`config.mk`:
```
export PLATFORM = asap7
export DESIGN_NAME = fetch_control_unit
export DESIGN_NICKNAME = d
export VERILOG_FILES = /design/src/rtl/fetch_control_unit_pkg.sv /design/src/rtl/fetch_control_unit_perf_counter.sv /design/src/rtl/fetch_control_unit.sv
export SDC_FILE = /design/constraint.sdc
export NUM_CORES = 1
export LEC_CHECK = 0
export ABC_CLOCK_PERIOD_IN_PS = 339
export BUFFER_PORTS_ARGS = -buffer_cell BUFx2_ASAP7_75t_R
export CORE_MARGIN = 1.5
export CORE_UTILIZATION = 49
export CORNER = TC
export CTS_CLUSTER_DIAMETER = 50
export DETAILED_ROUTE_END_ITERATION = 10
export GPL_ROUTABILITY_DRIVEN = 0
export PLACE_DENSITY_LB_ADDON = 0.05
export SYNTH_ARGS = -nofsm -noshare
export SYNTH_HDL_FRONTEND = slang
export SYNTH_HIERARCHICAL = 1
export SYNTH_MINIMUM_KEEP_SIZE = 0
export SYNTH_SLANG_ARGS = --single-unit
```
`constraint.sdc`:
```
# times in ps, capacitances in fF
create_clock -name clk -period 339 [get_ports clk]
set_clock_uncertainty 10 [all_clocks]
set_input_delay 16.95 -clock clk [delete_from_list [all_inputs] [get_ports clk]]
set_output_delay 16.95 -clock clk [all_outputs]
set_load 10 [all_outputs]
```
`src/rtl/fetch_control_unit_pkg.sv`:
```
// Shared definitions for the RV32IM front-end control slice.
// Holds the sequencer state encoding, the NOP instruction word and the
// default boot hold length used by fetch_control_unit.
package fetch_control_unit_pkg;

  // Sequencer states: BOOT holds fetch, RUN arbitrates, HALT parks the core.
  typedef enum logic [1:0] {
    ST_BOOT = 2'd0,
    ST_RUN  = 2'd1,
    ST_HALT = 2'd2
  } fcu_state_e;

  // addi x0, x0, 0 -- the canonical RV32 NOP injected by flushes and bubbles.
  localparam logic [31:0] NOP_INSTR = 32'h0000_0013;

  // Default number of cycles fetch is held after reset release.
  localparam int BOOT_CYCLES_DEF = 2;

endpackage

```
`src/rtl/fetch_control_unit_perf_counter.sv`:
```
// perf_counter: saturating event counter with synchronous clear.
// Ports:
//   clk, rst : clock and asynchronous active-high reset
//   clr      : synchronous clear, wins over inc
//   inc      : count one event this cycle
//   cnt      : current count, sticks at all-ones
module perf_counter #(
  parameter int W = 32
) (
  input  logic         clk,
  input  logic         rst,
  input  logic         clr,
  input  logic         inc,
  output logic [W-1:0] cnt
);

  localparam logic [W-1:0] CNT_MAX = {W{1'b1}};

  // Count register: clear first, then saturating increment.
  always_ff @(posedge clk or posedge rst) begin
    if (rst) begin
      cnt <= {W{1'b0}};
    end else if (clr) begin
      cnt <= {W{1'b0}};
    end else if (inc && (cnt != CNT_MAX)) begin
      cnt <= cnt + W'(1);
    end else begin
      cnt <= cnt;
    end
  end

endmodule

```
`src/rtl/fetch_control_unit.sv`:
```
// fetch_control_unit: front-end sequencer for the 5-stage RV32IM pipeline.
// Holds fetch for BOOT_CYCLES after reset, then arbitrates halt, mul/div
// busy, branch redirect and load-use stalls by fixed priority. In RUN the
// control outputs are combinational from the hazard inputs so a redirect
// reaches the PC mux in the same cycle.
// Ports:
//   clk, rst                          : clock, async active-high reset
//   branch_taken_ex, branch_target_ex : EX redirect request and target
//   md_busy, load_use_hazard          : stall sources
//   halt_req, resume                  : halt entry / exit pulses
//   cnt_clr                           : clear of both perf counters
//   pc_en, flush, jump_en, pc_jump_addr : fetch stage controls
//   if_id_en, if_id_flush             : IF/ID register controls
//   id_ex_en, id_ex_bubble            : ID/EX register controls
//   halted                            : core parked in HALT
//   stall_cnt, flush_cnt              : saturating perf counters
module fetch_control_unit
  import fetch_control_unit_pkg::*;
#(
  parameter int BOOT_CYCLES = BOOT_CYCLES_DEF,
  parameter int CNT_W       = 32
) (
  input  logic             clk,
  input  logic             rst,
  input  logic             branch_taken_ex,
  input  logic [31:0]      branch_target_ex,
  input  logic             md_busy,
  input  logic             load_use_hazard,
  input  logic             halt_req,
  input  logic             resume,
  input  logic             cnt_clr,
  output logic             pc_en,
  output logic             flush,
  output logic             jump_en,
  output logic [31:0]      pc_jump_addr,
  output logic             if_id_en,
  output logic             if_id_flush,
  output logic             id_ex_en,
  output logic             id_ex_bubble,
  output logic             halted,
  output logic [CNT_W-1:0] stall_cnt,
  output logic [CNT_W-1:0] flush_cnt
);

  // Boot counter value on the last held cycle.
  localparam logic [3:0] BOOT_LAST = 4'(BOOT_CYCLES - 1);

  fcu_state_e  state_r;
  fcu_state_e  state_nxt_s;
  logic [3:0]  boot_cnt_r;
  logic [3:0]  boot_cnt_nxt_s;
  logic        stall_evt_s;
  logic        flush_evt_s;

  // State and boot counter registers.
  always_ff @(posedge clk or posedge rst) begin
    if (rst) begin
      state_r    <= ST_BOOT;
      boot_cnt_r <= 4'd0;
    end else begin
      state_r    <= state_nxt_s;
      boot_cnt_r <= boot_cnt_nxt_s;
    end
  end

  // Next-state and pipeline control outputs. Defaults are the reset/BOOT
  // values; RUN overrides them per the hazard priority.
  always_comb begin
    state_nxt_s    = state_r;
    boot_cnt_nxt_s = boot_cnt_r;
    pc_en          = 1'b0;
    flush          = 1'b1;
    jump_en        = 1'b0;
    if_id_en       = 1'b0;
    if_id_flush    = 1'b1;
    id_ex_en       = 1'b1;
    id_ex_bubble   = 1'b1;
    halted         = 1'b0;
    stall_evt_s    = 1'b0;
    flush_evt_s    = 1'b0;

    case (state_r)
      ST_BOOT: begin
        if (boot_cnt_r == BOOT_LAST) begin
          state_nxt_s    = ST_RUN;
          boot_cnt_nxt_s = 4'd0;
        end else begin
          boot_cnt_nxt_s = boot_cnt_r + 4'd1;
        end
      end

      ST_RUN: begin
        // Free-running fetch unless a hazard below overrides it.
        pc_en        = 1'b1;
        flush        = 1'b0;
        if_id_en     = 1'b1;
        if_id_flush  = 1'b0;
        id_ex_bubble = 1'b0;
        if (halt_req) begin
          pc_en        = 1'b0;
          if_id_en     = 1'b0;
          id_ex_bubble = 1'b1;
          flush        = 1'b1;
          if_id_flush  = 1'b1;
          state_nxt_s  = ST_HALT;
        end else if (md_busy) begin
          // EX keeps the multi-cycle op; a branch resolving now is not real.
          pc_en    = 1'b0;
          if_id_en = 1'b0;
          id_ex_en = 1'b0;
        end else if (branch_taken_ex) begin
          jump_en      = 1'b1;
          flush        = 1'b1;
          if_id_flush  = 1'b1;
          id_ex_bubble = 1'b1;
          flush_evt_s  = 1'b1;
        end else if (load_use_hazard) begin
          pc_en        = 1'b0;
          if_id_en     = 1'b0;
          id_ex_bubble = 1'b1;
        end else begin
          pc_en = 1'b1;
        end
        stall_evt_s = ~pc_en;
      end

      ST_HALT: begin
        halted      = 1'b1;
        flush       = 1'b0;
        if_id_flush = 1'b0;
        if (resume) begin
          state_nxt_s = ST_RUN;
        end else begin
          state_nxt_s = ST_HALT;
        end
      end

      default: begin
        state_nxt_s    = ST_BOOT;
        boot_cnt_nxt_s = 4'd0;
      end
    endcase
  end

  assign pc_jump_addr = jump_en ? branch_target_ex : 32'd0;

  perf_counter #(.W(CNT_W)) u_stall_cnt (
    .clk (clk),
    .rst (rst),
    .clr (cnt_clr),
    .inc (stall_evt_s),
    .cnt (stall_cnt)
  );

  perf_counter #(.W(CNT_W)) u_flush_cnt (
    .clk (clk),
    .rst (rst),
    .clr (cnt_clr),
    .inc (flush_evt_s),
    .cnt (flush_cnt)
  );

endmodule
```
==> metrics, run 1 <==
fin cells=887; Synth Area per Inst=approximately 0.13 um^2; r2r endpoint=u_flush_cnt/cnt[0]$_DFFE_PP0P_; DRC viols=0; CTS max path bufs=2; TritonCTS Buffers=9; synthesized instance count=521; Min-Delay Path Class=primary input to flip-flop; crit end category=flip-flop; Buffers & Inverters on Critical Path=0; Final Cell Area=91.80 um^2; Logic pwr share=0.417; number of synthesized register bits=70; vias per inst=~6.9; HP Start=resume; Clock Tree Root=BUFx4; Crit path required time=roughly 380 ps; most common cell after layout, fill and taps aside=BUFx2; boundary pin count=144; max incr delay on CP=roughly 66 ps; max cap viols=0; Final Setup Violations=0; switching share of power=0.4272; GRT Overall Usage=0.09956; P_int=337.8 uW; Power Dens Cells=between 6000 and 7000 nW/um^2; Worst Hold Path EP=state_r[0]$_DFFE_PP0P_; largest net degree at the start of global routing=33; clk slew on worst S/H paths=around 22 ps; Pre-antenna DRT Iters=4; P&R area growth vs syn=34.27%; worst reg2reg setup slack=between 7 and 8 ps; Static Leakage=83.20 nW; Yosys cell types=38; Clock Latency Late Sink=64 ps; Inst Count DP=between 800 and 900; Post-DP HPWL=1378 um; Starting Density=0.5002; Max Slew Vio Count=0; arrival time at the worst endpoint=between 300 and 400 ps; relative slew slack=0.5461; Seq/Total Area, Yosys=0.3881; Synth Flop Type=DFFASRHQNx1; Hold Path Depth=4; Area after DPL=around 88 um^2; vias in the first global route=roughly 5700; cell area after synthesis=a little under 70 um^2; Worst Reg2Reg Path Length in Cells=5; total power=just under 600 uW; WL final=between 1500 and 2000 um; Crit Path Category=flip-flop to flip-flop; share of cells above drive strength 1=0.4357; Fillers=748; die width=between 10 and 15 um; final hold violations=0; hold slack final=roughly 4.4 ps; RSZ-0062 raised after global routing=yes; slowest CP cell=DFFASRHQNx1; initial detailed-routing violation count=roughly 130; Worst R2R Start=u_flush_cnt/cnt[4]$_DFFE_PP0P_; Ant. Diodes=0; first-pass GRT wire length=2809 um; status=finished clean; critical path cell sequence=OR5x1 > OR3x2 > OA31x2 > XNOR2x2 > AND2x2; routed length per instance=about 2 um; Yosys Warn Count=34; Die H=around 15 um; fin crit share=0.9785; IO buf count=approximately 140; Sequential Power Share=0.264; clock power share=0.319; Core Region=roughly 140 um^2; final net count=around 840; Die ar.=between 200 and 250 um^2; TritonCTS clock tree=done; type of element launching the critical path=flip-flop; # rows=43; f_max=3015 MHz; GR Overflow Total=0; Worst Path Max Fanout=14; Post-DRT Antenna Nets=0; Vias=about 6100; post-synthesis async set-or-reset flop share=1.000; # clock sinks=70; H-tree level count=3; Worst VDD drop=between 2000 and 2500 uV; Psw=~250 uW; Tmin final=331.7 ps; most frequent cells in the layout=126 x BUFx2, 84 x INVx1, 82 x BUFx3, 70 x DFFASRHQNx1, 70 x TIEHIx1; Worst-Margin Slew=around 150 ps; CP delay by family, top=simple AND/OR/NAND/NOR gates
## repair_timing
action,4_1_cts,5_1_grt
gates resized for setup,25,20
cloned,1,1
pin swaps,1,0
endpoints found under the hold margin,58,0
hold buffers,10,0
setup buffers,2,2
endpoints found under the setup margin,33,25
## layout make-up
type / instances / area (um^2) / area share
Inverter: 85 / 3.732 / 0.04066
Sequential cell: 70 / 26.54 / 0.2891
Clock inverter: 1 / 0.1021 / 0.001112
Multi-Input combinational cell: 340 / 36.10 / 0.3933
Clock buffer: 15 / 1.823 / 0.01985
Timing Repair Buffer: 220 / 17.93 / 0.1954
Tap cell: 86 / 2.508 / 0.02732
Tie cell: 70 / 3.062 / 0.03335
## worst max path at each step
stage | from | to | slack, ps | cells past startpoint
floorplan | u_flush_cnt/cnt[5]$_DFFE_PP0P_ | u_flush_cnt/cnt[23]$_DFFE_PP0P_ | -3 | 6
detailed placement | u_flush_cnt/cnt[4]$_DFFE_PP0P_ | u_flush_cnt/cnt[23]$_DFFE_PP0P_ | 13 | 5
global placement | u_flush_cnt/cnt[3]$_DFFE_PP0P_ | u_flush_cnt/cnt[31]$_DFFE_PP0P_ | 15 | 6
global route | u_flush_cnt/cnt[7]$_DFFE_PP0P_ | u_flush_cnt/cnt[0]$_DFFE_PP0P_ | -0.9 | 5
finish | u_flush_cnt/cnt[4]$_DFFE_PP0P_ | u_flush_cnt/cnt[0]$_DFFE_PP0P_ | 7 | 5
CTS | state_r[0]$_DFFE_PP0P_ | pc_jump_addr[19] | 6 | 6
## tightest hold or removal path, cell delays in order
cell	delay [ps]
BUFx2	15
BUFx2	18
AND3x1	15
OR3x1	28
## per-layer routing
layer,share of wire,wire (um),GRT usage,up-vias
M6,0,0,0,0
M7,0,0,0,-
M5,0.030,55,0.02792,0
M1,-,-,-,2292
M3,0.46,840,0.1871,452
M4,0.15,266,0.05232,65
M2,0.36,644,0.2230,3326
## Yosys cell counts, types with 2 or more instances
cell         instances  area (um^2)
OR5x1               12        1.400
BUFx3                2       0.1750
AO21x1              22        1.925
AOI21x1             12        1.400
OR4x1               24        2.449
OA21x2              18        1.837
AOI221x1             2       0.4082
NAND2x1             14        1.225
OA31x2               4       0.8748
AND5x1               5       0.5832
AOI211x1             3       0.5249
INVx1               84        3.674
DFFASRHQNx1         70        26.54
AO31x2               7        1.633
AO32x1               3       0.3499
NOR2x1              22        1.925
OA211x2             11        1.283
AND4x1              11        1.123
OR2x2               13        1.137
AND3x1              30        2.624
OR3x2                2       0.2041
TIEHIx1              3       0.1312
AO22x1               2       0.2624
OR5x2                2       0.2624
OAI21x1             13        1.516
NOR3x1              10        1.604
AND2x2              44        3.849
XNOR2x2              5       0.8019
OR3x1               42        3.674
BUFx2               16        1.166
BUFx6f               6       0.8748
## cell families (layout without fill, tap and decap cells)
| family | after synthesis | after routing | synth area share |
|---|---|---|---|
| and+or+nand+nor | 233 | 233 | 0.3265 |
| buffers and inverters | 109 | 321 | 0.08701 |
| AOI/OAI and AO/OA | 100 | 101 | 0.1821 |
| DFF | 70 | 70 | 0.3881 |
| xor gates and xnor gates | 6 | 6 | 0.01429 |
| other | 3 | 70 | 0.001919 |
## state kept, by name, summed over array words and instances (netlist names)
name,flops
u_flush_cnt/cnt,32
boot_cnt_r,4
u_stall_cnt/cnt,32
state_r,2
## power by group through the flow
stage / logic [mW] / registers [mW] / clock network (mW)
finish: 0.246 / 0.156 / 0.188
global placement: 0.233 / 0.160 / 0
detailed placement: 0.234 / 0.160 / 0
floorplan: 0.182 / 0.161 / 0
global route: 0.255 / 0.156 / 0.198
CTS: 0.243 / 0.156 / 0.189
## stage by stage
stage	setup WS [ps]	util	setup TNS (ps)
floorplan	-2.820	-	-2.820
global placement	14.94	0.6412	0
detailed placement	12.96	0.6412	0
CTS	6.045	0.6659	0
global route	-0.9002	0.6716	-0.9002
finish	7.288	0.6716	0
No activity file was read; power rests on OpenSTA's default activity.
==> run 2, diff against run 1 <==
CORE_UTILIZATION = 50   (was 49)
CTS_BUF_LIST = BUFx2_ASAP7_75t_R BUFx4_ASAP7_75t_R BUFx8_ASAP7_75t_R   (was not set)
==> run 2 against run 1 <==
Register-to-register slack barely moved. First-iteration DRC count rose by 57%. Combinational power barely moved. Routed wire length fell by 1.9%. Hold slack got worse by 3.1 ps. Clock-buffer cell count fell by 5. Critical endpoint is now u_stall_cnt/cnt[19]$_DFFE_PP0P_. Via count fell by 0.90%.
==> metrics, run 2 (same netlist as run 1, synthesis figures left out) <==
most common cell after layout, fill and taps aside=BUFx2; initial detailed-routing violation count=196 (+57%); Pre-antenna DRT Iters=4 (unchanged); Power Dens Cells=6142 nW/um^2 (-4.4%); Starting Density=0.5169 (+0.01665); RSZ-0062 raised after global routing=no; Post-DRT Antenna Nets=0 (unchanged); Top Registers=u_flush_cnt/cnt x32, u_stall_cnt/cnt x32, boot_cnt_r x4; relative slew slack=0.5417 (-0.004386); status=finished clean; Final Setup Violations=0 (unchanged); # rows=42 (-2.3%); TritonCTS clock tree=done; first-pass GRT wire length=2775 um (-1.2%); largest net degree at the start of global routing=31 (-6.1%); clk slew on worst S/H paths=24 ps (+2 ps); Tmin final=331.5 ps (-0.2419 ps); WL final=1772 um (-1.9%); IO buf count=143 (unchanged); P&R area growth vs syn=33.25%; Worst VDD drop=2543 uV (+4.0%); post-place setup slack=8.382 ps (-4.574 ps); Vias=6080 (-0.90%); Static Leakage=82.21 nW (-1.2%); Post-DP HPWL=1377 um (about the same); f_max=3017 MHz (about the same); routed length on M3=817 um (-2.7%); CTS max path bufs=2 (unchanged); vias per inst=6.839 (-1.1%); DR WL M4=253 um (-4.9%); Clock Tree Root=BUFx4; Core Region=132.3 um^2 (-3.2%); Inst Count DP=852 (-0.47%); arrival time at the worst endpoint=367 ps (-2 ps); Worst-Margin Slew=146.7 ps (+1.404 ps); M2 Wirelength=635 um (-1.4%); H-tree level count=3 (unchanged); Worst Path Max Fanout=18 (+4); fin crit share=0.9778 (about the same); Max Slew Vio Count=0 (unchanged); boundary pin count=144 (unchanged); crit end category=flip-flop; Ant. Diodes=0 (unchanged); TritonCTS Buffers=9 (unchanged); vias in the first global route=5641 (-1.7%); most frequent cells in the layout=129 x BUFx2, 94 x BUFx3, 84 x INVx1, 70 x DFFASRHQNx1, 70 x TIEHIx1; Crit path required time=374 ps (about the same); Die ar.=215.9 um^2 (-1.6%); final setup slack of the worst path=7.530 ps (+0.2419 ps); Die H=14.69 um (-0.80%); GR Overflow Total=0 (unchanged); Fillers=752 (+0.53%); final hold violations=0 (unchanged); share of cells above drive strength 1=0.4360 (about the same); fin util=0.6887 (+0.01707); DRC viols=0 (unchanged); Min-Delay Path Class=primary input to flip-flop; final net count=840 (+0.48%); Crit Path Category=flip-flop to flip-flop; # clock sinks=70 (unchanged); die width=14.69 um (-0.80%); GRT Overall Usage=0.09947 (about the same); Clock Latency Late Sink=65 ps (about the same); max cap viols=0 (unchanged); routed length per instance=1.993 um (-2.2%); fin cells=889 (+0.23%); type of element launching the critical path=flip-flop
-- run 2: worst paths after layout --
path                                                 start                         endpoint  slack [ps]  cells after the start
max in group asynchronous                              rst  u_flush_cnt/cnt[23]$_DFFE_PP0P_         190                      6
max                                 state_r[0]$_DFFE_PP0P_  u_stall_cnt/cnt[19]$_DFFE_PP0P_           8                      8
min reg2reg                u_stall_cnt/cnt[30]$_DFFE_PP0P_  u_stall_cnt/cnt[30]$_DFFE_PP0P_          55                      1
max reg2reg                         state_r[0]$_DFFE_PP0P_  u_stall_cnt/cnt[19]$_DFFE_PP0P_           8                      8
min                                                cnt_clr  u_stall_cnt/cnt[16]$_DFFE_PP0P_           1                      4
min in group asynchronous                              rst        boot_cnt_r[2]$_DFFE_PP0N_          13                      6
-- run 2: layout make-up --
cell class,instances,area (um^2),share of cell area
well taps,84,2.449,0.02689
clock inverters,6,0.4374,0.004802
inverters,85,3.732,0.04097
repair buffers,225,18.04,0.1980
multi-input cells,339,35.75,0.3924
tie cells,70,3.062,0.03361
clock buffers,10,1.094,0.01200
flip-flops and latches,70,26.54,0.2913
-- run 2: timing repair --
item,CTS,global route
pin swaps,0,3
hold buffers,11,1
setup buffers,1,8
setup endpoints to repair,26,30
gates resized for setup,1,26
hold endpoints to repair,45,1
-- run 2: worst max-delay path: stages, from the launching register on --
cell	delay, ps
DFFASRHQNx1	74
BUFx3	29
INVx1	11
AND2x2	22
OA21x2	23
INVx1	17
AO31x2	49
OR5x1	61
AOI21x1	15
-- run 2: routing by layer --
metal	track usage	vias to the layer above	share of wire
M7	0	-	0
M6	0	0	0
M5	0.02787	0	0.037
M4	0.05095	77	0.14
M3	0.1872	428	0.46
M2	0.2237	3278	0.36
M1	-	2297	-
-- run 2: metrics by stage --
step | hold WS, ps | cell area [um^2] | power, mW | setup TNS, ps
after floorplan | -1.504 | 71.30 | 0.3430 | -2.820
after global placement | 23.59 | 87.35 | 0.3859 | 0
after detailed placement | 24.09 | 87.35 | 0.3886 | 0
after CTS | 0.1824 | 89.89 | 0.5504 | 0
after global routing | 0.7963 | 91.10 | 0.5779 | 0
final | 1.301 | 91.10 | 0.5595 | 0
-- run 2: where the power goes --
part	switching (mW)	total (mW)	leakage, nW	internal (mW)
Combinational	0.154	0.245	70.5	0.0904
Sequential	0.00873	0.157	9.89	0.148
Clock	0.0937	0.158	1.77	0.0641
==> run 3, diff against run 2 <==
PLACE_DENSITY = 0.81   (was not set)
PLACE_DENSITY_LB_ADDON = not set   (was 0.05)
==> run 3 against run 2 <==
Register-to-register slack got worse by 2 ps. Clock power fell by 9%. Sequential share of layout area rose by 0.44 points. Setup slack got worse by 2.0 ps.
==> metrics, run 3 (same netlist as run 1, synthesis figures left out) <==
HP Start=halt_req; P&R area growth vs syn=31.24%; # clock sinks=70 (unchanged); routed length per instance=2.030 um (+1.8%); type of element launching the critical path=flip-flop; TritonCTS Buffers=9 (unchanged); TritonCTS clock tree=done; Worst Path Max Fanout=17 (-1); first-pass GRT wire length=2787 um (+0.43%); IO buf count=143 (unchanged); status=finished clean; die width=14.69 um (unchanged); Fillers=693 (-7.8%); GRT Overall Usage=0.09962 (+0.0001563); vias in the first global route=5709 (+1.2%); Static Leakage=79.37 nW (-3.5%); Post-DP HPWL=1407 um (+2.2%); Sequential Power Share=0.292 (+0.012); P_int=290.9 uW (-3.9%); Post-DRT Antenna Nets=0 (unchanged); most common cell after layout, fill and taps aside=BUFx2; vias per inst=7.006 (+2.4%); arrival time at the worst endpoint=370 ps (+3 ps); hold slack final=3.239 ps (+1.938 ps); max cap viols=0 (unchanged); RSZ-0062 raised after global routing=yes; most frequent cells in the layout=141 x BUFx2, 83 x INVx1, 70 x DFFASRHQNx1, 70 x TIEHIx1, 59 x BUFx3; Ant. Diodes=0 (unchanged); CTS max path bufs=2 (unchanged); Tmin final=333.5 ps (+2.003 ps); final hold violations=0 (unchanged); Power Dens Cells=5988 nW/um^2 (-2.5%); Min-Delay Path Class=primary input to flip-flop; GR Overflow Total=0 (unchanged); Top Registers=u_flush_cnt/cnt x32, u_stall_cnt/cnt x32, boot_cnt_r x4; Final Cell Area=89.73 um^2 (-1.5%); # rows=42 (unchanged); Logic pwr share=0.442 (+0.004); WL final=1772 um (unchanged); Starting Density=0.5169 (unchanged); switching share of power=0.4585 (-0.0006043); Psw=246.3 uW (-4.1%); clock power share=0.267 (-0.015); Area after DPL=86.85 um^2 (-0.57%); Crit Path Category=flip-flop to flip-flop; Vias=6116 (+0.59%); Die ar.=215.9 um^2 (unchanged); Clock Tree Root=BUFx4; Worst-Margin Slew=172.5 ps (+25.87 ps); share of cells above drive strength 1=0.4259 (-0.01017); clk slew on worst S/H paths=22 ps (-3 ps); Worst R2R Start=state_r[0]$_DFFE_PP0P_; final net count=824 (-1.9%); Crit path required time=375 ps (about the same); crit end category=flip-flop; largest net degree at the start of global routing=26 (-16%); Core Region=132.3 um^2 (unchanged); Clock Latency Late Sink=64 ps (about the same); initial detailed-routing violation count=145 (-26%); f_max=2999 MHz (-0.60%); fin cells=873 (-1.8%); fin crit share=0.9837 (+0.005908); H-tree level count=3 (unchanged); Worst VDD drop=3680 uV (+45%); Final Setup Violations=0 (unchanged); origin of the worst setup path=state_r[0]$_DFFE_PP0P_; Inst Count DP=845 (-0.82%); Max Slew Vio Count=0 (unchanged); DRC viols=0 (unchanged); Setup Total Neg Slack=0 ps (unchanged); Die H=14.69 um (unchanged); boundary pin count=144 (unchanged); relative slew slack=0.4608 (-0.08086); Pre-antenna DRT Iters=4 (unchanged)
## run 3: cell types whose count changed in the layout (fill, tap and decap cells not counted)
| cell | before | now |
|---|---|---|
| BUFx2 | 129 | 141 |
| BUFx6f | 1 | 3 |
| INVx2 | 4 | 6 |
| BUFx4f | 0 | 7 |
| INVx1 | 84 | 83 |
| BUFx8 | 1 | 0 |
| BUFx3 | 94 | 59 |
| INVx4 | 1 | 0 |
| INVx5 | 1 | 0 |
## run 3: per-layer routing
layer,vias to the layer above,wire length (um),share of wire,global-route usage
M2,3244,568,0.32,0.2099
M5,0,103,0.058,0.02748
M7,-,0,0,0
M4,119,186,0.10,0.03113
M6,0,0,0,0
M1,2264,-,-,-
M3,489,914,0.52,0.2150
## run 3: area by class of cell
cell class	count	area (um^2)	area share
Clock buffer	11	1.064	0.01186
Clock inverter	5	0.3062	0.003412
Inverter	85	3.747	0.04176
Multi-Input combinational cell	339	35.75	0.3984
Sequential cell	70	26.54	0.2957
Tap cell	84	2.449	0.02730
Tie cell	70	3.062	0.03412
Timing Repair Buffer	209	16.81	0.1874
## run 3: final timing paths
path	end	slack, ps	cells past startpoint
setup reg to reg	u_stall_cnt/cnt[3]$_DFFE_PP0P_	6	9
min in group asynchronous	boot_cnt_r[1]$_DFFE_PP0N_	12	6
setup / recovery	u_stall_cnt/cnt[3]$_DFFE_PP0P_	6	9
hold / removal	state_r[1]$_DFFE_PP0P_	3	4
max in group asynchronous	u_flush_cnt/cnt[17]$_DFFE_PP0P_	201	5
hold reg to reg	u_stall_cnt/cnt[19]$_DFFE_PP0P_	54	1
## run 3: worst max-delay path, stage by stage, from the launching register on
cell and delay (ps):
DFFASRHQNx1 72, BUFx3 29, INVx1 14, AND2x2 24, OA21x2 33, INVx2 14
AO31x2 42, BUFx3 35, OAI21x1 13, OA211x2 28
## run 3: repair_timing
item,4_1_cts,5_1_grt
resized for setup,14,10
pin swaps,0,0
setup buffers,1,2
hold buffers,9,0
endpoints found under the hold margin,44,0
setup endpoints to repair,14,24
## run 3: power groups by stage
stage          registers [mW]  logic (mW)  clock network (mW)
2_1_floorplan           0.161       0.182                   0
4_1_cts                 0.156       0.230               0.144
3_3_place_gp            0.162       0.219                   0
6_report                0.157       0.237               0.143
5_1_grt                 0.157       0.245               0.153
3_5_place_dp            0.162       0.222                   0
## run 3: stage by stage
| step | utilization | setup slack (ps) | power (mW) |
|---|---|---|---|
| after detailed placement | 0.6566 | 5.569 | 0.3839 |
| after global routing | 0.6784 | -1.992 | 0.5551 |
| after floorplan | - | -2.820 | 0.3430 |
| final | 0.6784 | 5.527 | 0.5373 |
| after CTS | 0.6743 | -3.196 | 0.5305 |
| after global placement | 0.6566 | 13.70 | 0.3809 |
